This run uses the ASAP7 PDK with modified .lib files. The gates' delay, capacitance and power values were changed, so the results differ from those of the original ASAP7. The other PDK files (.lef, .gds, wire RC) are unchanged.

===== src/rtl/pulse_train_sequencer_if.sv =====
// Bundle between a pulse train sequencer and the controller / duration source
// that feeds it.
//   start, abort : train control from the controller
//   num_seg      : segments per train (0 means 16)
//   dur_in       : duration presented by the data source, advanced by next
//   next         : one-cycle strobe, dur_in consumed this cycle
//   pulse_out    : generated pulse train
//   busy, done   : train in progress / one-cycle completion strobe
//   seg_idx      : index of the segment currently running
//   err          : sticky zero-duration flag
interface pulse_train_sequencer_if #(
    parameter int unsigned DUR_W = 16
);
    logic             start;
    logic             abort;
    logic [4:0]       num_seg;
    logic [DUR_W-1:0] dur_in;
    logic             next;
    logic             pulse_out;
    logic             busy;
    logic             done;
    logic [4:0]       seg_idx;
    logic             err;

    modport master (
        output start, abort, num_seg, dur_in,
        input  next, pulse_out, busy, done, seg_idx, err
    );

    modport slave (
        input  start, abort, num_seg, dur_in,
        output next, pulse_out, busy, done, seg_idx, err
    );
endinterface


===== src/rtl/pulse_train_sequencer.sv =====
// Pulse train sequencer: plays N back-to-back segments whose lengths come from
// an external duration source. Even-index segments drive pulse_out high, odd
// ones low. A train ends with a one-cycle DONE state.
//   clk  : clock, rising edge
//   rst  : synchronous, active-high reset
//   bus  : slave side of pulse_train_sequencer_if (control, data source, status)
module pulse_train_sequencer #(
    parameter int unsigned DUR_W = 16
) (
    input  logic                     clk,
    input  logic                     rst,
    pulse_train_sequencer_if.slave   bus
);

    typedef enum logic [1:0] {StIdle, StRun, StDone} state_e;

    state_e           state_q, state_d;
    logic [DUR_W-1:0] cnt_q, cnt_d;
    logic [3:0]       seg_q, seg_d;
    logic [3:0]       last_q, last_d;
    logic             err_q, err_d;
    logic             load;
    logic             dur_zero;
    logic [DUR_W-1:0] load_val;

    localparam logic [DUR_W-1:0] CntOne = {{(DUR_W-1){1'b0}}, 1'b1};

    always_comb begin
        state_d  = state_q;
        cnt_d    = cnt_q;
        seg_d    = seg_q;
        last_d   = last_q;
        err_d    = err_q;
        load     = 1'b0;
        dur_zero = (bus.dur_in == '0);
        // A zero duration would never reach the counter==1 end condition.
        load_val = dur_zero ? CntOne : bus.dur_in;

        unique case (state_q)
            StIdle: begin
                if (bus.start) begin
                    load    = 1'b1;
                    cnt_d   = load_val;
                    seg_d   = 4'd0;
                    // num_seg of 0 or 16 both wrap to a last index of 15.
                    last_d  = bus.num_seg[3:0] - 4'd1;
                    err_d   = dur_zero;
                    state_d = StRun;
                end
            end
            StRun: begin
                if (bus.abort) begin
                    state_d = StIdle;
                end else if (cnt_q == CntOne) begin
                    if (seg_q == last_q) begin
                        state_d = StDone;
                    end else begin
                        load  = 1'b1;
                        cnt_d = load_val;
                        seg_d = seg_q + 4'd1;
                        err_d = err_q | dur_zero;
                    end
                end else begin
                    cnt_d = cnt_q - CntOne;
                end
            end
            StDone: begin
                state_d = StIdle;
            end
            default: begin
                state_d = StIdle;
            end
        endcase
    end

    always_ff @(posedge clk) begin
        if (rst) begin
            state_q <= StIdle;
            cnt_q   <= '0;
            seg_q   <= 4'd0;
            last_q  <= 4'd0;
            err_q   <= 1'b0;
        end else begin
            state_q <= state_d;
            cnt_q   <= cnt_d;
            seg_q   <= seg_d;
            last_q  <= last_d;
            err_q   <= err_d;
        end
    end

    assign bus.next      = load;
    assign bus.pulse_out = (state_q == StRun) & ~seg_q[0];
    assign bus.busy      = (state_q != StIdle);
    assign bus.done      = (state_q == StDone);
    assign bus.seg_idx   = {1'b0, seg_q};
    assign bus.err       = err_q;

endmodule

===== src/flat_wrapper.sv =====
// flat-port wrapper written by rule: the top's interface ports become plain ports
module pulse_train_sequencer_flat 
#(
    parameter int unsigned DUR_W = 16
)
  (clk, rst, bus_start, bus_abort, bus_num_seg, bus_dur_in, bus_next, bus_pulse_out, bus_busy, bus_done, bus_seg_idx, bus_err);
  pulse_train_sequencer_if #(.DUR_W(DUR_W)) bus_i ();
  input  logic clk;
  input  logic rst;
  input wire logic [$bits(bus_i.start)-1:0] bus_start;
  input wire logic [$bits(bus_i.abort)-1:0] bus_abort;
  input wire logic [$bits(bus_i.num_seg)-1:0] bus_num_seg;
  input wire logic [$bits(bus_i.dur_in)-1:0] bus_dur_in;
  output wire logic [$bits(bus_i.next)-1:0] bus_next;
  output wire logic [$bits(bus_i.pulse_out)-1:0] bus_pulse_out;
  output wire logic [$bits(bus_i.busy)-1:0] bus_busy;
  output wire logic [$bits(bus_i.done)-1:0] bus_done;
  output wire logic [$bits(bus_i.seg_idx)-1:0] bus_seg_idx;
  output wire logic [$bits(bus_i.err)-1:0] bus_err;
  assign bus_i.start = bus_start;
  assign bus_i.abort = bus_abort;
  assign bus_i.num_seg = bus_num_seg;
  assign bus_i.dur_in = bus_dur_in;
  assign bus_next = bus_i.next;
  assign bus_pulse_out = bus_i.pulse_out;
  assign bus_busy = bus_i.busy;
  assign bus_done = bus_i.done;
  assign bus_seg_idx = bus_i.seg_idx;
  assign bus_err = bus_i.err;
  pulse_train_sequencer #(.DUR_W(DUR_W)) u_core (.clk(clk), .rst(rst), .bus(bus_i));
endmodule

===== config.mk =====
export PLATFORM = asap7
export DESIGN_NAME = pulse_train_sequencer_flat
export DESIGN_NICKNAME = d
export VERILOG_FILES = /design/src/rtl/pulse_train_sequencer_if.sv /design/src/rtl/pulse_train_sequencer.sv /design/src/flat_wrapper.sv
export SDC_FILE = /design/constraint.sdc
export NUM_CORES = 1
export LEC_CHECK = 0
export BC_NLDM_LIB_FILES = /design/modified/asap7sc7p5t_AO_RVT_FF_nldm_211120.lib /design/modified/asap7sc7p5t_INVBUF_RVT_FF_nldm_220122.lib /design/modified/asap7sc7p5t_OA_RVT_FF_nldm_211120.lib /design/modified/asap7sc7p5t_SIMPLE_RVT_FF_nldm_211120.lib /design/modified/asap7sc7p5t_SEQ_RVT_FF_nldm_220123.lib
export BUFFER_PORTS_ARGS = -buffer_cell BUFx4_ASAP7_75t_R
export CAP_MARGIN = 25
export CORE_UTILIZATION = 50
export CORNER = BC
export CTS_CLUSTER_DIAMETER = 20
export DETAILED_ROUTE_END_ITERATION = 16
export PLACE_DENSITY_LB_ADDON = 0.05
export SKIP_CTS_REPAIR_TIMING = 1
export SLEW_MARGIN = 5
export SYNTH_ARGS = -nofsm -noshare
export SYNTH_HDL_FRONTEND = slang
export SYNTH_SLANG_ARGS = --single-unit

===== constraint.sdc =====
# times in ps, capacitances in fF
create_clock -name clk -period 380 [get_ports clk]
set_input_delay 76 -clock clk [delete_from_list [all_inputs] [get_ports clk]]
set_output_delay 76 -clock clk [all_outputs]
set_load 2 [all_outputs]

===== asap7_excerpts/config.mk =====
# Some lines of asap7/config.mk
# A value set with ?= is a default, which the design's own settings replace.
export DONT_USE_CELLS          = *x1p*_ASAP7* *xp*_ASAP7*
export DONT_USE_CELLS          += SDF* ICG*
export PLACE_DENSITY ?= 0.60
export MIN_ROUTING_LAYER       ?= M2
export MIN_CLK_ROUTING_LAYER   ?= M4
export MAX_ROUTING_LAYER       ?= M7

===== asap7_excerpts/tech.lef =====
# Some lines of asap7/lef/asap7_tech_1x_201209.lef
LAYER M2
  TYPE ROUTING ;
  DIRECTION HORIZONTAL ;
  WIDTH 0.018 ;
  PITCH 0.045 0.036 ;
END M2
LAYER M3
  TYPE ROUTING ;
  DIRECTION VERTICAL ;
  PITCH 0.036 ;
  WIDTH 0.018 ;
END M3
LAYER M4
  TYPE ROUTING ;
  DIRECTION HORIZONTAL ;
  PITCH 0.048 ;
  WIDTH 0.024 ;
END M4
LAYER M5
  TYPE ROUTING ;
  DIRECTION VERTICAL ;
  PITCH 0.048 ;
  WIDTH 0.024 ;
END M5
LAYER M6
  TYPE ROUTING ;
  DIRECTION HORIZONTAL ;
  PITCH 0.064 ;
  WIDTH 0.032 ;
END M6
LAYER M7
  TYPE ROUTING ;
  DIRECTION VERTICAL ;
  PITCH 0.064 ;
  WIDTH 0.032 ;
  TYPE ROUTING ;
  DIRECTION VERTICAL ;
END M7
# Some lines of asap7/lef/asap7sc7p5t_28_R_1x_220121a.lef
SITE asap7sc7p5t
  CLASS CORE ;
  SIZE 0.054 BY 0.270 ;
END asap7sc7p5t

===== asap7_excerpts/setRC.tcl =====
# Some lines of asap7/setRC.tcl
# Resistance in kohm and capacitance in fF, per um of wire. Final timing uses extracted values instead.
set_layer_rc -layer M2 -resistance 4.62311E-02 -capacitance 1.84542E-01
set_layer_rc -layer M3 -resistance 3.63251E-02 -capacitance 1.53955E-01
set_layer_rc -layer M4 -resistance 2.03083E-02 -capacitance 1.89434E-01
set_layer_rc -layer M5 -resistance 1.93005E-02 -capacitance 1.71593E-01
set_layer_rc -layer M6 -resistance 1.18619E-02 -capacitance 1.76146E-01
set_layer_rc -layer M7 -resistance 1.25311E-02 -capacitance 1.47030E-01
set_wire_rc -signal -resistance 3.23151E-02 -capacitance 1.73323E-01
set_wire_rc -clock -resistance 5.13971E-02 -capacitance 1.44549E-01

===== asap7_excerpts/modified/cells.lib =====
/* Modified .lib (not the original ASAP7 values) */
/* Excerpt of the modified library that the flow read. It holds, for a selection of cell families,
   the type with the most total area after synthesis (run 1). It also covers part of the worst setup
   path after layout (run 1). Some of that path's arcs have their delay table, with only the index
   points near the path's slews and loads. The other tables are samples, cut to their first index
   points. All files have the units and conditions of the first. Everything else is left out. */
/* /design/modified/asap7sc7p5t_AO_RVT_FF_nldm_211120.lib (modified) */
library (asap7sc7p5t_AO_RVT_FF_nldm_211120) {
  delay_model : table_lookup;
  capacitive_load_unit (1,ff);
  leakage_power_unit : "1pW";
  time_unit : "1ps";
  voltage_unit : "1V";
  nom_voltage : 0.77;
  lu_table_template (delay_template_7x7_x1) {
    variable_1 : input_net_transition;
    variable_2 : total_output_net_capacitance;
  }
  power_lut_template (power_template_7x7_x1) {
    variable_1 : input_transition_time;
    variable_2 : total_output_net_capacitance;
  }
  cell (AO32x1_ASAP7_75t_R) {
    area : 0.11664;
    leakage_power () {
      value : 44.5771;
    }
    pin (Y) {
      direction : output;
      function : "(A1 * A2 * A3) + (B1 * B2)";
      timing () {
        related_pin : "A1";
        timing_sense : positive_unate;
        timing_type : combinational;
        cell_rise (delay_template_7x7_x1) {
          index_1 ("5, 10, 20");
          index_2 ("0.72, 1.44");
          values ( \
            "23.0391, 26.7159", \
            "24.8994, 28.5681", \
            "28.6395, 32.3019" \
          );
        }
      }
      internal_power () {
        related_pin : "B2";
        when : "(!A1 * !A2 * !A3 * B1)";
        rise_power (power_template_7x7_x1) {
          index_1 ("5, 10");
          index_2 ("0.72, 1.44, 2.88");
          values ( \
            "0.169165, 0.175319, 0.182303", \
            "0.164351, 0.170075, 0.177005" \
          );
        }
      }
    }
    pin (A1) {
      direction : input;
      capacitance : 0.483662;
    }
    pin (A2) {
      direction : input;
      capacitance : 0.408671;
    }
    pin (A3) {
      direction : input;
      capacitance : 0.45018;
    }
    pin (B1) {
      direction : input;
      capacitance : 0.422741;
    }
    pin (B2) {
      direction : input;
      capacitance : 0.385487;
    }
  }
}
/* /design/modified/asap7sc7p5t_INVBUF_RVT_FF_nldm_220122.lib (modified) */
library (asap7sc7p5t_INVBUF_RVT_FF_nldm_211120) {
  lu_table_template (delay_template_7x7_x1) {
    variable_1 : input_net_transition;
    variable_2 : total_output_net_capacitance;
  }
  cell (BUFx2_ASAP7_75t_R) {
    area : 0.0729;
    leakage_power () {
      value : 62.6246;
    }
    pin (Y) {
      direction : output;
      function : "A";
    }
    pin (A) {
      direction : input;
      capacitance : 0.565501;
    }
  }
  cell (BUFx6f_ASAP7_75t_R) {
    area : 0.1458;
    pin (Y) {
      direction : output;
      function : "A";
      timing () {
        related_pin : "A";
        timing_sense : positive_unate;
        timing_type : combinational;
        cell_fall (delay_template_7x7_x1) {
          index_1 ("5, 10, 20, 40");
          index_2 ("2.88, 5.76");
          values ( \
            "17.2599, 19.6736", \
            "19.7803, 22.1765", \
            "24.3321, 26.7654", \
            "30.865, 33.4332" \
          );
        }
      }
    }
    pin (A) {
      direction : input;
      capacitance : 1.3065;
    }
  }
  cell (INVx1_ASAP7_75t_R) {
    area : 0.04374;
    leakage_power () {
      value : 21.8529;
    }
    pin (Y) {
      direction : output;
      function : "!A";
      timing () {
        related_pin : "A";
        timing_sense : negative_unate;
        timing_type : combinational;
        cell_rise (delay_template_7x7_x1) {
          index_1 ("5, 10, 20");
          index_2 ("0.72, 1.44");
          values ( \
            "7.92801, 10.9425", \
            "10.1841, 13.5095", \
            "13.377, 17.7941" \
          );
        }
      }
    }
    pin (A) {
      direction : input;
      capacitance : 0.656367;
    }
  }
}
/* /design/modified/asap7sc7p5t_OA_RVT_FF_nldm_211120.lib (modified) */
library (asap7sc7p5t_OA_RVT_FF_nldm_211120) {
  lu_table_template (delay_template_7x7_x1) {
    variable_1 : input_net_transition;
    variable_2 : total_output_net_capacitance;
  }
  cell (OAI21x1_ASAP7_75t_R) {
    area : 0.11664;
    leakage_power () {
      value : 46.703;
    }
    pin (Y) {
      direction : output;
      function : "(!A1 * !A2) + (!B)";
      timing () {
        related_pin : "A1";
        timing_sense : negative_unate;
        timing_type : combinational;
        cell_rise (delay_template_7x7_x1) {
          index_1 ("5, 10");
          index_2 ("0.72, 1.44");
          values ( \
            "11.1312, 13.9285", \
            "13.3291, 16.0825" \
          );
        }
      }
    }
    pin (A1) {
      direction : input;
      capacitance : 1.0905;
    }
    pin (A2) {
      direction : input;
      capacitance : 0.94945;
    }
    pin (B) {
      direction : input;
      capacitance : 1.21342;
    }
  }
}
/* /design/modified/asap7sc7p5t_SIMPLE_RVT_FF_nldm_211120.lib (modified) */
library (asap7sc7p5t_SIMPLE_RVT_FF_nldm_250407) {
  lu_table_template (delay_template_7x7) {
    variable_1 : input_net_transition;
    variable_2 : total_output_net_capacitance;
  }
  power_lut_template (power_template_7x7) {
    variable_1 : input_transition_time;
    variable_2 : total_output_net_capacitance;
  }
  cell (AND3x1_ASAP7_75t_R) {
    area : 0.08748;
    cell_leakage_power : 33.5308;
    leakage_power () {
      value : 33.5308;
    }
    pin (Y) {
      direction : output;
      function : "(A * B * C)";
      internal_power () {
        related_pin : "C";
        rise_power (power_template_7x7) {
          index_1 ("5, 10");
          index_2 ("0.72, 1.44, 2.88");
          values ( \
            "0.344019, 0.353361, 0.364635", \
            "0.333875, 0.343116, 0.354425" \
          );
        }
      }
    }
    pin (A) {
      direction : input;
      capacitance : 0.712121;
    }
    pin (B) {
      direction : input;
      capacitance : 0.667567;
    }
    pin (C) {
      direction : input;
      capacitance : 0.703505;
    }
  }
  cell (AND4x1_ASAP7_75t_R) {
    area : 0.10206;
    pin (Y) {
      direction : output;
      function : "(A * B * C * D)";
      timing () {
        related_pin : "B";
        timing_sense : positive_unate;
        timing_type : combinational;
        cell_rise (delay_template_7x7) {
          index_1 ("10, 20");
          index_2 ("1.44, 2.88, 5.76");
          values ( \
            "35.2356, 42.2902, 54.5427", \
            "38.1009, 45.156, 57.4063" \
          );
        }
      }
    }
    pin (A) {
      direction : input;
      capacitance : 0.716773;
    }
    pin (B) {
      direction : input;
      capacitance : 0.669106;
    }
    pin (C) {
      direction : input;
      capacitance : 0.667201;
    }
    pin (D) {
      direction : input;
      capacitance : 0.686761;
    }
  }
  cell (AND5x2_ASAP7_75t_R) {
    area : 0.2916;
    pin (Y) {
      direction : output;
      function : "(A * B * C * D * E)";
      timing () {
        related_pin : "E";
        timing_sense : positive_unate;
        timing_type : combinational;
        cell_rise (delay_template_7x7) {
          index_1 ("20, 40, 80");
          index_2 ("5.76, 11.52, 23.04");
          values ( \
            "55.4071, 68.6784, 92.2867", \
            "57.9801, 71.2762, 94.9199", \
            "61.0267, 74.4974, 98.3278" \
          );
        }
      }
    }
    pin (A) {
      direction : input;
      capacitance : 1.18443;
    }
    pin (B) {
      direction : input;
      capacitance : 1.13207;
    }
    pin (C) {
      direction : input;
      capacitance : 1.16673;
    }
    pin (D) {
      direction : input;
      capacitance : 1.13043;
    }
    pin (E) {
      direction : input;
      capacitance : 1.11765;
    }
  }
  cell (NAND2x1_ASAP7_75t_R) {
    area : 0.08748;
    cell_leakage_power : 60.6089;
    leakage_power () {
      value : 60.6089;
    }
    pin (Y) {
      direction : output;
      function : "(!A) + (!B)";
      timing () {
        related_pin : "A";
        timing_sense : negative_unate;
        timing_type : combinational;
        cell_rise (delay_template_7x7) {
          index_1 ("5, 10, 20");
          index_2 ("0.72, 1.44, 2.88");
          values ( \
            "11.2447, 14.1479, 19.7915", \
            "13.6213, 16.5419, 22.2239", \
            "17.8267, 21.3018, 27.2078" \
          );
        }
      }
    }
    pin (A) {
      direction : input;
      capacitance : 1.02503;
    }
    pin (B) {
      direction : input;
      capacitance : 1.02652;
    }
  }
  cell (NOR2x1_ASAP7_75t_R) {
    area : 0.08748;
    cell_leakage_power : 21.1015;
    leakage_power () {
      value : 21.1015;
    }
    pin (Y) {
      direction : output;
      function : "(!A * !B)";
    }
    pin (A) {
      direction : input;
      capacitance : 1.26375;
    }
    pin (B) {
      direction : input;
      capacitance : 1.28086;
    }
  }
  cell (NOR2x2_ASAP7_75t_R) {
    area : 0.1458;
    pin (Y) {
      direction : output;
      function : "(!A * !B)";
      timing () {
        related_pin : "B";
        timing_sense : negative_unate;
        timing_type : combinational;
        cell_fall (delay_template_7x7) {
          index_1 ("20, 40, 80");
          index_2 ("1.44, 2.88, 5.76");
          values ( \
            "9.38174, 12.1307, 16.5341", \
            "11.8092, 15.3826, 21.1395", \
            "15.0385, 19.7326, 27.3241" \
          );
        }
      }
    }
    pin (A) {
      direction : input;
      capacitance : 2.44564;
    }
    pin (B) {
      direction : input;
      capacitance : 2.58283;
    }
  }
  cell (OR4x1_ASAP7_75t_R) {
    area : 0.10206;
    cell_leakage_power : 47.8031;
    leakage_power () {
      value : 47.8031;
    }
    pin (Y) {
      direction : output;
      function : "(A) + (B) + (C) + (D)";
      timing () {
        related_pin : "A";
        timing_sense : positive_unate;
        timing_type : combinational;
        cell_rise (delay_template_7x7) {
          index_1 ("5, 10");
          index_2 ("0.72, 1.44, 2.88");
          values ( \
            "16.1106, 19.437, 25.6754", \
            "18.4125, 21.7429, 27.9995" \
          );
        }
      }
    }
    pin (A) {
      direction : input;
      capacitance : 0.584668;
    }
    pin (B) {
      direction : input;
      capacitance : 0.546144;
    }
    pin (C) {
      direction : input;
      capacitance : 0.544977;
    }
    pin (D) {
      direction : input;
      capacitance : 0.561094;
    }
  }
  cell (TIELOx1_ASAP7_75t_R) {
    area : 0.04374;
    cell_leakage_power : 0.726705;
    leakage_power () {
      value : 0.726705;
    }
    pin (L) {
      direction : output;
      function : "0";
    }
  }
  cell (XNOR2x2_ASAP7_75t_R) {
    area : 0.16038;
    cell_leakage_power : 94.1626;
    leakage_power () {
      value : 94.1626;
    }
    pin (Y) {
      direction : output;
      function : "(A * B) + (!A * !B)";
      timing () {
        related_pin : "B";
        timing_sense : non_unate;
        timing_type : combinational;
        cell_rise (delay_template_7x7) {
          index_1 ("40, 80");
          index_2 ("1.44, 2.88");
          values ( \
            "44.7744, 48.4016", \
            "53.0963, 56.7422" \
          );
        }
      }
    }
    pin (A) {
      direction : input;
      capacitance : 0.909082;
    }
    pin (B) {
      direction : input;
      capacitance : 0.852046;
    }
  }
}
/* /design/modified/asap7sc7p5t_SEQ_RVT_FF_nldm_220123.lib (modified) */
library (asap7sc7p5t_SEQ_RVT_FF_nldm_220123) {
  lu_table_template (delay_template_7x7) {
    variable_1 : input_net_transition;
    variable_2 : total_output_net_capacitance;
  }
  power_lut_template (passive_power_template_7x1) {
    variable_1 : input_transition_time;
  }
  cell (DFFHQNx1_ASAP7_75t_R) {
    area : 0.2916;
    leakage_power () {
      value : 76.856;
    }
    pin (QN) {
      direction : output;
      function : "IQN";
      timing () {
        related_pin : "CLK";
        timing_sense : non_unate;
        timing_type : rising_edge;
        cell_rise (delay_template_7x7) {
          index_1 ("20, 40, 80");
          index_2 ("0.72, 1.44, 2.88");
          values ( \
            "68.2051, 74.205, 84.0073", \
            "74.8755, 80.8864, 90.6853", \
            "83.5585, 89.5691, 99.3699" \
          );
        }
      }
    }
    pin (CLK) {
      direction : input;
      capacitance : 0.396728;
      internal_power () {
        when : "(!D * !QN)";
        fall_power (passive_power_template_7x1) {
          index_1 ("5, 10");
          values ( \
            "0.620447, 0.615439" \
          );
        }
      }
    }
    pin (D) {
      direction : input;
      capacitance : 0.472226;
    }
    ff (IQN,IQNN) {
      clocked_on : "CLK";
      next_state : "!D";
    }
  }
}

# results with the modified .lib
# [After elaboration in Yosys (flattened, before gate mapping)]
# Cells that the tools add are included.
[op_classes] muxes=26 reduce_logical=8 add_sub_neg=3 n_bitwise=3 eq_ne=11
[ops] cell="$mux 16" count=5
[ops] cell="$pmux 16 s2" count=1
[ops] cell="$eq 16x1->1 const B" count=1
[ops] cell="$logic_not 16->1" count=1
[ops] cell="$mux 4" count=4
[ops] cell="$sub 16x1->16 const B" count=1
[ops] cell="$mux 1" count=8
[ops] cell="$mux 2" count=4
[ops] cell="$pmux 4 s2" count=1
[ops] cell="$ne 2x2->1 const B" count=3
[ops] cell="$ne 3x2->1 const B" count=2
[ops] cell="$reduce_and 5->1" count=1
[ops] cell="$add 4x1->4 const B" count=1
[ops] cell="$eq 4x4->1" count=1
[ops] cell="$pmux 1 s2" count=2
[ops] cell="$pmux 2 s2" count=1
[ops] cell="$reduce_and 4->1" count=1
[ops] cell="$reduce_bool 2->1" count=2
[ops] cell="$sub 4x1->4 const B" count=1
[ops] cell="$ne 3x3->1 const B" count=1
[ops] cell="$reduce_and 3->1" count=1
[ops] cell="$eq 2x1->1 const B" count=1
[ops] cell="$eq 2x2->1 const B" count=1
[ops] cell="$logic_not 2->1" count=1
[ops] cell="5 further kinds" count=5
[word_totals] in_bits=25 ff_bits=27 wordCells=56 out_inout_bits=10

# [Logic depth before layout (Yosys ltp)]
# Gate-level depths: netlist (run 1).
[depth] depth_word=6 ltp_mapped=9 ltp_nobuf=6

# [Worst setup path after synthesis (run 1)]
# OpenSTA, ideal clock, no wires.
[synth_path] kind="reg2out" startpoint="reg u_core.cnt_q[1]" endpoint="out bus_next" arrival_time_ps=278.9 t_required_ps=304.0 setup_slack_ps=25.1 stages_incl_launch_ff=7 path_buffers=1 path_cell_list="DFFHQNx1 > AND3x1 > AND4x2 > AND5x2 > NOR2x2 > BUFx12f > AND2x4"
[synth_via] elab_chain_cells=4
[synth_lines] item="start: declaration" line_no="pulse_train_sequencer.sv:18" source="logic [DUR_W-1:0] cnt_q, cnt_d;"
[synth_lines] item="start signal: assignment" line_no="pulse_train_sequencer.sv:85" source="cnt_q <= cnt_d;"
[synth_lines] item="$eq 16x1->1" line_no="pulse_train_sequencer.sv:54" source="end else if (cnt_q == CntOne) begin"
[synth_lines] item="$mux 1" line_no="pulse_train_sequencer.sv:54"
[synth_lines] item="$mux 1" line_no="pulse_train_sequencer.sv:52" source="if (bus.abort) begin"
[synth_lines] item="$pmux 1 s2" line_no="pulse_train_sequencer.sv:39" source="unique case (state_q)"
[synth_lines] item="end: declaration" line_no="flat_wrapper.sv:14" source="output wire logic [$bits(bus_i.next)-1:0] bus_next;"
# Every way passes these cells.

# [Final worst setup path (run 1)]
[layout_path] startpoint="reg u_core.seg_q[2]" endpoint="out bus_next"
[layout_via] elab_chain_cells=5
[layout_lines] item="start: declaration" line_no="pulse_train_sequencer.sv:19" source="logic [3:0] seg_q, seg_d;"
[layout_lines] item="start signal: assignment" line_no="pulse_train_sequencer.sv:86" source="seg_q <= seg_d;"
[layout_lines] item="$eq 4x4->1" line_no="pulse_train_sequencer.sv:55" source="if (seg_q == last_q) begin"
[layout_lines] item="$mux 1" line_no="pulse_train_sequencer.sv:55"
[layout_lines] item="$mux 1" line_no="pulse_train_sequencer.sv:54"
[layout_lines] item="$mux 1" line_no="pulse_train_sequencer.sv:52"
[layout_lines] item="$pmux 1 s2" line_no="pulse_train_sequencer.sv:39"
# Every way passes these cells.

# [Cells and area after synthesis (run 1), for the excerpt's cell types]
[synth_cells_by_type] cell="DFFHQNx1" count=27 total_area_um2=7.873
[synth_cells_by_type] cell="AO32x1" count=14 total_area_um2=1.633
[synth_cells_by_type] cell="AND3x1" count=18 total_area_um2=1.575
[synth_cells_by_type] cell="BUFx2" count=15 total_area_um2=1.094
[synth_cells_by_type] cell="NOR2x1" count=12 total_area_um2=1.050
[synth_cells_by_type] cell="OAI21x1" count=9 total_area_um2=1.050
[synth_cells_by_type] cell="NAND2x1" count=11 total_area_um2=0.962
[synth_cells_by_type] cell="XNOR2x2" count=6 total_area_um2=0.962
[synth_cells_by_type] cell="INVx1" count=17 total_area_um2=0.744
[synth_cells_by_type] cell="AND4x1" count=5 total_area_um2=0.510
[synth_cells_by_type] cell="OR4x1" count=5 total_area_um2=0.510
[synth_cells_by_type] cell="AND5x2" count=1 total_area_um2=0.292
[synth_cells_by_type] cell="BUFx6f" count=1 total_area_um2=0.146
[synth_cells_by_type] cell="NOR2x2" count=1 total_area_um2=0.146
[synth_cells_by_type] cell="TIELOx1" count=1 total_area_um2=0.044
[synth_cells_by_type] cell="types not in the excerpt (18)" count=66 total_area_um2=7.567
[synth_cells_by_type] cell="all cells" count=209 total_area_um2=26.157

# [Slew, load and delay along the final worst setup path (run 1)]
# Extracted parasitics: loads include the wires, and delays are computed at the effective capacitance, not at the whole load.
[layout_path_start] kind="reg2out" launch_clk_at_ps=54.0
[layout_path_arcs] cell="DFFHQNx1" pins="CLK -> QN" edge_in_out="rise -> rise" wire_delay_in_ps=0.0 in_slew_ps=41.9 fanout=3 load_fF=2.58 arc_delay_ps=89.0 out_arrival_ps=142.9
[layout_path_arcs] cell="XNOR2x2" pins="B -> Y" edge_in_out="rise -> rise" wire_delay_in_ps=0.3 in_slew_ps=43.8 fanout=1 load_fF=0.82 arc_delay_ps=44.0 out_arrival_ps=187.2
[layout_path_arcs] cell="AND4x1" pins="B -> Y" edge_in_out="rise -> rise" wire_delay_in_ps=0.1 in_slew_ps=12.5 fanout=2 load_fF=2.06 arc_delay_ps=38.9 out_arrival_ps=226.1
[layout_path_arcs] cell="AND5x2" pins="E -> Y" edge_in_out="rise -> rise" wire_delay_in_ps=0.3 in_slew_ps=27.2 fanout=1 load_fF=2.63 arc_delay_ps=49.1 out_arrival_ps=275.5
[layout_path_arcs] cell="NOR2x2" pins="B -> Y" edge_in_out="rise -> fall" wire_delay_in_ps=0.2 in_slew_ps=23.3 fanout=2 load_fF=2.57 arc_delay_ps=12.0 out_arrival_ps=287.7
[layout_path_arcs] cell="AND2x4" pins="B -> Y" edge_in_out="fall -> fall" wire_delay_in_ps=0.1 in_slew_ps=17.2 fanout=2 load_fF=2.18 arc_delay_ps=24.4 out_arrival_ps=312.2
[layout_path_arcs] cell="BUFx6f" pins="A -> Y" edge_in_out="fall -> fall" wire_delay_in_ps=0.4 in_slew_ps=10.6 fanout=1 load_fF=2.11 arc_delay_ps=19.4 out_arrival_ps=332.0
[layout_capture] arrival_time_ps=332.1 t_required_ps=304.0 setup_slack_ps=-28.1

# results with the modified .lib
==> flow_summary.json, run 1 <==
{
  "rows": 26,
  "drive_above_1_share": 0.385,
  "min_path_type": "in2reg",
  "post-place-ws_ps": 14.3,
  "num_antenna_cells": 0,
  "critPathTopFamily": "simple AND/OR/NAND/NOR gates",
  "period_minus_slack_ps": 408,
  "ant_nets": 0,
  "power.density_nw_per_um2": 8650,
  "multi_input_area_um2": 15.4,
  "relSlewSlack": 0.562,
  "worstPathRequired_ps": 304,
  "io_pins": 35,
  "crit_fanout": 3,
  "crit_end": "bus_next",
  "synth_comb_area_leader": "simple AND/OR/NAND/NOR gates",
  "setup_ws_ps": -28.1,
  "synth-simple-area-share": 0.293,
  "final_cell_mix": "31 x BUFx4, 26 x DFFHQNx1, 21 x BUFx3",
  "syn_avg_cell_area_um2": 0.125,
  "final_max_slew_viol_count": 0,
  "dpl_cell_area_um2": 30.0,
  "core_area_um2": 50.4,
  "dp.final_hpwl_um": 402,
  "critical_path_class": "reg2out",
  "cts.path.max_buffers": 2,
  "worst_setup_path_start_kind": "flop",
  "setup_viol": 1,
  "grt_use_total": 0.0768,
  "vdd_drop_max_mv": 1.67,
  "drt-initial-drc-count": 34,
  "crit_start": "u_core.seg_q[2]$_SDFFE_PP0P_",
  "r2r-end": "u_core.cnt_q[0]$_SDFFE_PP0P_",
  "die_area_um2": 85.2,
  "clk_pin_slew_worst_paths_ps": 42,
  "fin_worst_skew_ps": 3.53,
  "fp.dieW_um": 9.23,
  "status": "finished with violations",
  "synth-xor-area-share": 0.0435,
  "timing.hold.ws_ps": 45.2,
  "worstPathArrival_ps": 332,
  "grt_pass1_wl_um": 861,
  "fin_nets": 270,
  "violations": "negative setup slack",
  "p_leak_uw": 0.0118,
  "final_cells": 296,
  "clkLatencyLatePin_ps": 54,
  "yosys.cell_types.count": 33,
  "synth-seq-cells": 27,
  "io_buffers": 32,
  "rrSetupSlack_ps": 21,
  "register_area_um2": 7.89,
  "path_cells": "XNOR2x2 > AND4x1 > AND5x2 > NOR2x2 > AND2x4 > BUFx6f",
  "area_growth_pct": 19.2,
  "hold_viol_final": 0,
  "timing.rr.start": "u_core.seg_q[2]$_SDFFE_PP0P_",
  "grt_overflow_total": 0,
  "drc": 0,
  "cts-buffers-inserted": 3,
  "grt_start_max_net_pins": 31,
  "yosysSeqAreaShare": 0.301,
  "crit_slowest_cell": "DFFHQNx1",
  "tightest_slew_ps": 140,
  "cts.sinks": 27,
  "cts_max_level": 1,
  "cp_num_buf_inv": 1,
  "slowest_delay_ps": 89,
  "fin_tns_setup_ps": -28.1,
  "max_clock_freq_mhz": 2450,
  "finalWeightedCongestion": 0.544,
  "fin_area_um2": 31.2,
  "reg2reg_depth": 7,
  "cts_root_buf": "BUFx2",
  "syn-cell-area_um2": 26.2,
  "layout_commonest_cell": "BUFx4",
  "rsz0062_at_grt": "yes",
  "syn-num-nets": 234,
  "num-fill-cells": 281,
  "wl_per_cell_um": 1.80,
  "wl_um": 533,
  "die_h_um": 9.23,
  "post-route-period-util": 1.07,
  "numPlacedInstances": 283,
  "drt_pass1_iterations": 3,
  "synth_warnings": 1,
  "cts_tree": "done",
  "cp.depth": 6,
  "grt_pass1_vias": 1911,
  "synth_compound_area_frac": 0.250,
  "initial_core_util": 0.519,
  "num_vias": 2060,
  "critPathCaptureType": "output pin",
  "via_per_inst": 6.96,
  "synth_adder_area_share": 0,
  "netlist_instances": 209,
  "max-cap-violations": 0
}
[cell type report]
type | count | area share
Timing Repair Buffer | 54 | 0.170
Inverter | 18 | 0.0257
Multi-Input combinational cell | 140 | 0.492
Tie cell | 1 | 0.00140
Sequential cell | 27 | 0.253
Clock buffer | 4 | 0.00935
Tap cell | 52 | 0.0486
[synth_stat cells (all sizes together)]
| cell type | n | area, um2 |
|---|---|---|
| AO22 | 3 | 0.394 |
| AND5 | 2 | 0.408 |
| TIELO | 1 | 0.0437 |
| AND2 | 16 | 1.46 |
| OR3 | 2 | 0.175 |
| OR4 | 5 | 0.510 |
| XNOR2 | 7 | 1.14 |
| NOR2 | 13 | 1.20 |
| OR5 | 3 | 0.350 |
| BUF | 23 | 2.08 |
| AOI221 | 4 | 0.816 |
| AND3 | 18 | 1.57 |
| AO21 | 16 | 1.40 |
| AND4 | 7 | 0.744 |
| NAND2 | 11 | 0.962 |
| INV | 18 | 0.802 |
| AOI21 | 2 | 0.233 |
| DFFHQN | 27 | 7.87 |
| OAI21 | 9 | 1.05 |
| OA31 | 2 | 0.437 |
| OA211 | 5 | 0.583 |
| AO32 | 14 | 1.63 |
| NAND3 | 1 | 0.292 |
[where the power goes]
group	switching, uW	internal, uW
combinational	52.1	65.8
sequential	7.06	101
clock	28.2	15.5
[stage by stage]
stage / util / total power (uW)
after global routing: 0.619 / 278
after CTS: 0.602 / 263
final: 0.619 / 270
after global placement: 0.596 / 221
after floorplan: - / 204
after detailed placement: 0.596 / 223
[tightest hold or removal path: stages]
cell and delay (ps):
BUFx4 24, OAI21x1 9, AOI221x1 15
[sequential cells by signal, summed over array words and instances, names as in the netlist]
register	cells
u_core.state_q	2
u_core.cnt_q	16
u_core.last_q	4
u_core.bus.err	1
u_core.seg_q	4
[metal layers]
layer	GRT usage	share of wire	wire [um]
M5	0.0293	0.045	24
M7	0	0	0
M4	0.0181	0.069	37
M3	0.145	0.46	246
M2	0.182	0.42	225
M6	0	0	0
[kinds of logic after synthesis]
kind of cell,Yosys count
xor gates and xnor gates,7
other,1
AOI/OAI and AO/OA,55
buffers and inverters,41
DFF,27
and+or+nand+nor,78
[worst min-delay path by stage]
stage | startpoint | to | depth (start not counted)
after global routing | rst | u_core.cnt_q[2]$_SDFFE_PP0P_ | 2
final | bus_num_seg[2] | u_core.last_q[2]$_SDFFE_PP0P_ | 3
after detailed placement | u_core.cnt_q[7]$_SDFFE_PP0P_ | u_core.cnt_q[7]$_SDFFE_PP0P_ | 1
after CTS | rst | u_core.cnt_q[2]$_SDFFE_PP0P_ | 2
after global placement | u_core.cnt_q[7]$_SDFFE_PP0P_ | u_core.cnt_q[7]$_SDFFE_PP0P_ | 1
after floorplan | u_core.cnt_q[7]$_SDFFE_PP0P_ | u_core.cnt_q[7]$_SDFFE_PP0P_ | 1
Power figures use the tool's default switching activity.
==> inputs of run 2 (changes only) <==
- clock period: 380 -> 450 ps (I/O delays scaled with it)
# results with the modified .lib
==> run 2 against run 1 <==
  * The flow now finishes without violations
  * First-iteration DRC count down 32%
  * Sequential cell count unchanged
  * Wire length down 2.1%
  * Final area down 3.1%
  * Count of clock-buffer cells in the layout unchanged
  * Power down 18%
  * Sequential share of layout area up 0.85 points
  * Hold slack better by 14 ps
  * Non-clock buffer count down 10
  * Sequential power down 14%
  * Highest routed layer unchanged
==> flow_summary.json, run 2 (synthesis results as in run 1) <==
{
  "path_cells": "XNOR2x2 > AND4x1 > AND5x2 > NOR2x2 > AND2x4 > BUFx4",
  "worstPathArrival_ps": 350,
  "layout_commonest_cell": "BUFx4",
  "area_growth_pct": 15.5,
  "max_clock_freq_mhz": 2270,
  "setup_viol": 0,
  "io_pins": 35,
  "setup_ws_ps": 10.4,
  "grt_use_total": 0.0759,
  "core_area_um2": 50.4,
  "die_area_um2": 85.2,
  "min_path_type": "in2reg",
  "crit_slowest_cell": "DFFHQNx1",
  "p_leak_uw": 0.0109,
  "clk_pin_slew_worst_paths_ps": 41,
  "io_buffers": 32,
  "max-cap-violations": 0,
  "finalWeightedCongestion": 0.536,
  "period_minus_slack_ps": 440,
  "drt_pass1_iterations": 4,
  "clkLatencyLatePin_ps": 54,
  "critical_path_class": "reg2out",
  "worstPathRequired_ps": 360,
  "slowest_delay_ps": 94,
  "dp.final_hpwl_um": 398,
  "grt_overflow_total": 0,
  "cts_tree": "done",
  "status": "finished, final reports clean",
  "drc": 0,
  "initial_core_util": 0.519,
  "grt_pass1_vias": 1880,
  "cts_max_level": 1,
  "power.density_nw_per_um2": 7350,
  "grt_start_max_net_pins": 20,
  "via_per_inst": 6.98,
  "critPathCaptureType": "output pin",
  "post-place-ws_ps": 46.2,
  "crit_fanout": 4,
  "num_antenna_cells": 0,
  "wl_um": 522,
  "drt-initial-drc-count": 23,
  "rows": 26,
  "cts_root_buf": "BUFx2",
  "num_vias": 1996,
  "cts.path.max_buffers": 2,
  "tightest_slew_ps": 134,
  "timing.hold.ws_ps": 59.5,
  "regMostFlops": "u_core.cnt_q",
  "cts.sinks": 27,
  "drive_above_1_share": 0.363,
  "wl_per_cell_um": 1.83,
  "rsz0062_at_grt": "no",
  "ant_nets": 0,
  "fin_worst_skew_ps": 4.05,
  "num-fill-cells": 280,
  "vdd_drop_max_mv": 1.53,
  "relSlewSlack": 0.581,
  "worst_setup_path_start_kind": "flop",
  "fp.dieW_um": 9.23,
  "fin_nets": 260,
  "largest_register_ffs": 16,
  "grt_pass1_wl_um": 854,
  "final_max_slew_viol_count": 0,
  "reg_top3": "u_core.cnt_q: 16 flops, u_core.last_q: 4 flops, u_core.seg_q: 4 flops",
  "post-route-period-util": 0.977,
  "die_h_um": 9.23,
  "final_cell_mix": "32 x BUFx4, 25 x DFFHQNx1, 18 x AND3x1",
  "hold_viol_final": 0,
  "cts-buffers-inserted": 3
}
[run 2: path summary, 6_finish.rpt]
check                                from                       endpoint  slack [ps]  depth (start not counted)
max          u_core.seg_q[1]$_SDFFE_PP0P_                       bus_next          10                          6
min                        bus_num_seg[2]  u_core.last_q[2]$_SDFFE_PP0P_          59                          3
max reg2reg  u_core.seg_q[1]$_SDFFE_PP0P_   u_core.cnt_q[2]$_SDFFE_PP0P_          52                          8
min reg2reg  u_core.cnt_q[7]$_SDFFE_PP0P_   u_core.cnt_q[7]$_SDFFE_PP0P_          81                          1
[run 2: report_power, final]
part           switching (uW)  total (uW)  internal (uW)
clock                    23.9        37.0           13.1
sequential               7.00        92.5           85.5
combinational            41.7        92.6           50.9
total                    72.6         222            149
[run 2: metrics by stage]
step	utilization	instance area [um2]	power [uW]	TNS, ps	std cells
4_1_cts	0.590	29.8	221	-26.9	281
5_1_grt	0.599	30.2	229	0	286
6_report	0.599	30.2	222	0	286
3_3_place_gp	0.584	29.5	184	0	277
2_1_floorplan	-	26.2	172	0	209
3_5_place_dp	0.584	29.5	186	0	277
[run 2: worst max-delay path, delay by kind of cell, from the launching register on]
kind          cells  cell delay (ps)
xor+xnor          1               43
flops             1               94
simple gates      4              128
buf+inv           1               29
[run 2: metal layers]
metal / track usage / up-vias / routed length, um
M1: - / 791 / -
M2: 0.172 / 1060 / 214
M3: 0.149 / 119 / 241
M4: 0.0214 / 26 / 44
M5: 0.0258 / 0 / 22
M6: 0 / 0 / 0
M7: 0 / - / 0
[run 2: final cells by class]
cell class | count | area, um2 | area share
well taps | 52 | 1.52 | 0.0502
multi-input cells | 140 | 15.4 | 0.508
tie cells | 1 | 0.0437 | 0.00145
inverters | 18 | 0.802 | 0.0265
clock buffers | 4 | 0.292 | 0.00965
repair buffers | 44 | 4.32 | 0.143
flip-flops and latches | 27 | 7.90 | 0.261
==> inputs of run 3 (changes only) <==
==> constraint.sdc (replaced) <==
# times in ps, capacitances in fF
create_clock -name clk -period 450 [get_ports clk]
set_input_delay 45 -clock clk [delete_from_list [all_inputs] [get_ports clk]]
set_output_delay 45 -clock clk [all_outputs]
set_load 2 [all_outputs]
# results with the modified .lib
==> run 3 against run 2 <==
  * Register-to-register slack improved by 9.9 ps
  * Critical path depth unchanged
  * Power down 1.4%
  * Clock power shrank 4%
  * Sequential share of layout area increased by 0.36 points
  * Via count hardly changed
  * Clock skew is 0.45 ps higher
  * First-iteration DRC count is 100% higher
  * Die area unchanged
  * Non-clock buffer count decreased by 5
  * Global-route usage barely moved
  * Hold slack got worse by 48 ps
  * Critical endpoint unchanged
  * Largest cell class unchanged
  * Highest routed layer unchanged
==> flow_summary.json, run 3 (synthesis results as in run 1) <==
{
  "status": "finished, final reports clean",
  "crit_fanout": 20,
  "hold_viol_final": 0,
  "final_max_slew_viol_count": 0,
  "cts-buffers-inserted": 3,
  "final_cells": 281,
  "min_to": "u_core.last_q[2]$_SDFFE_PP0P_",
  "critPathCaptureType": "output pin",
  "multi_input_area_um2": 15.4,
  "grt_pass1_vias": 1842,
  "m2_length_um": 210,
  "power.density_nw_per_um2": 7360,
  "timing.hold.ws_ps": 11.3,
  "grt_pass1_wl_um": 848,
  "area_growth_pct": 13.8,
  "register_area_um2": 7.89,
  "hold_depth": 3,
  "p_leak_uw": 0.0104,
  "cts_max_level": 1,
  "cts_root_buf": "BUFx2",
  "fin_nets": 255,
  "dp.final_hpwl_um": 394,
  "relSlewSlack": 0.568,
  "core_area_um2": 50.4,
  "largest_register_ffs": 16,
  "rows": 26,
  "worstPathRequired_ps": 405,
  "cts.path.max_buffers": 2,
  "critical_path_class": "reg2out",
  "min_path_type": "in2reg",
  "via_per_inst": 7.10,
  "max-cap-violations": 0,
  "die_h_um": 9.23,
  "vdd_drop_max_mv": 1.61,
  "fp.dieW_um": 9.23,
  "grt_overflow_total": 0,
  "io_buffers": 32,
  "worstPathArrival_ps": 390,
  "wl_per_cell_um": 1.82,
  "hold_path_startpoint": "bus_num_seg[2]",
  "drt-initial-drc-count": 46,
  "numPlacedInstances": 277,
  "die_area_um2": 85.2,
  "reg2reg_depth": 7,
  "grt_use_total": 0.0758,
  "topRoutingLayerUsed": "M5",
  "grt_start_max_net_pins": 21,
  "setup_ws_ps": 15.2,
  "clk_pin_slew_worst_paths_ps": 44,
  "drt_pass1_iterations": 4,
  "post-place-ws_ps": 69.7,
  "num-fill-cells": 288,
  "initial_core_util": 0.519,
  "fin_tns_setup_ps": 0,
  "cts.sinks": 27,
  "finalWeightedCongestion": 0.542,
  "wl_m3_um": 230,
  "setup_viol": 0,
  "num_vias": 1995,
  "regMostFlops": "u_core.cnt_q",
  "drive_above_1_share": 0.345,
  "reg_top3": "u_core.cnt_q: 16 flops, u_core.last_q: 4 flops, u_core.seg_q: 4 flops",
  "drc": 0,
  "layout_commonest_cell": "BUFx4",
  "cts_tree": "done",
  "m4WireLength_um": 45,
  "worst_setup_path_start_kind": "flop",
  "rsz0062_at_grt": "no",
  "max_clock_freq_mhz": 2300,
  "fin_worst_skew_ps": 4.50,
  "final_cell_mix": "32 x BUFx4, 26 x DFFHQNx1, 18 x AND3x1",
  "ant_nets": 0,
  "tightest_slew_ps": 138,
  "r2r-end": "u_core.cnt_q[8]$_SDFFE_PP0P_",
  "rrSetupSlack_ps": 62,
  "io_pins": 35,
  "clkLatencyLatePin_ps": 55,
  "timing.rr.start": "u_core.seg_q[0]$_SDFFE_PP0P_",
  "num_antenna_cells": 0,
  "period_minus_slack_ps": 435,
  "post-route-period-util": 0.966,
  "wl_um": 511
}
[run 3: changes by cell type in the layout (fill, tap and decap cells not counted), sizes merged]
cell and delta:
BUF -6, INV +1
[run 3: area by class of cell]
type	count	area share
clock buffers	3	0.00735
clock inverters	1	0.00196
repair buffers	39	0.130
tie cells	1	0.00147
inverters	18	0.0269
well taps	52	0.0510
flip-flops and latches	27	0.265
multi-input cells	140	0.516
[run 3: worst max-delay path: stages (launching register included)]
cell and delay, ps:
DFFHQNx2 103, XNOR2x2 43, AND4x1 38, AND5x2 49
NOR2x2 31, AND2x4 37, BUFx4 30
[run 3: stage by stage]
stage	utilization	area, um2	power (uW)
floorplan	-	26.2	172
global placement	0.584	29.5	185
detailed placement	0.584	29.5	186
CTS	0.590	29.7	219
global route	0.590	29.8	226
finish	0.590	29.8	219
[run 3: routing by layer]
| layer | track usage | vias to the layer above |
|---|---|---|
| M7 | 0 | - |
| M6 | 0 | 0 |
| M5 | 0.0298 | 0 |
| M4 | 0.0223 | 23 |
| M3 | 0.140 | 122 |
| M2 | 0.178 | 1069 |
| M1 | - | 781 |
[run 3: where the power goes]
group          total [uW]  internal, uW  switching [uW]  leakage (uW)
Combinational        90.4          49.7            40.8       0.00804
Clock                35.6          11.1            24.4      0.000116
Sequential           93.0          85.6            7.45       0.00226
[run 3: worst max-delay path by stage]
| stage | startpoint | endpoint | depth (start not counted) |
|---|---|---|---|
| finish | u_core.seg_q[0]$_SDFFE_PP0P_ | bus_next | 6 |
| global route | u_core.seg_q[0]$_SDFFE_PP0P_ | bus_next | 6 |
| CTS | u_core.seg_q[0]$_SDFFE_PP0P_ | bus_next | 6 |
| detailed placement | u_core.seg_q[0]$_SDFFE_PP0P_ | u_core.cnt_q[14]$_SDFFE_PP0P_ | 7 |
| global placement | u_core.seg_q[0]$_SDFFE_PP0P_ | u_core.cnt_q[14]$_SDFFE_PP0P_ | 7 |
| floorplan | u_core.cnt_q[1]$_SDFFE_PP0P_ | u_core.cnt_q[13]$_SDFFE_PP0P_ | 8 |
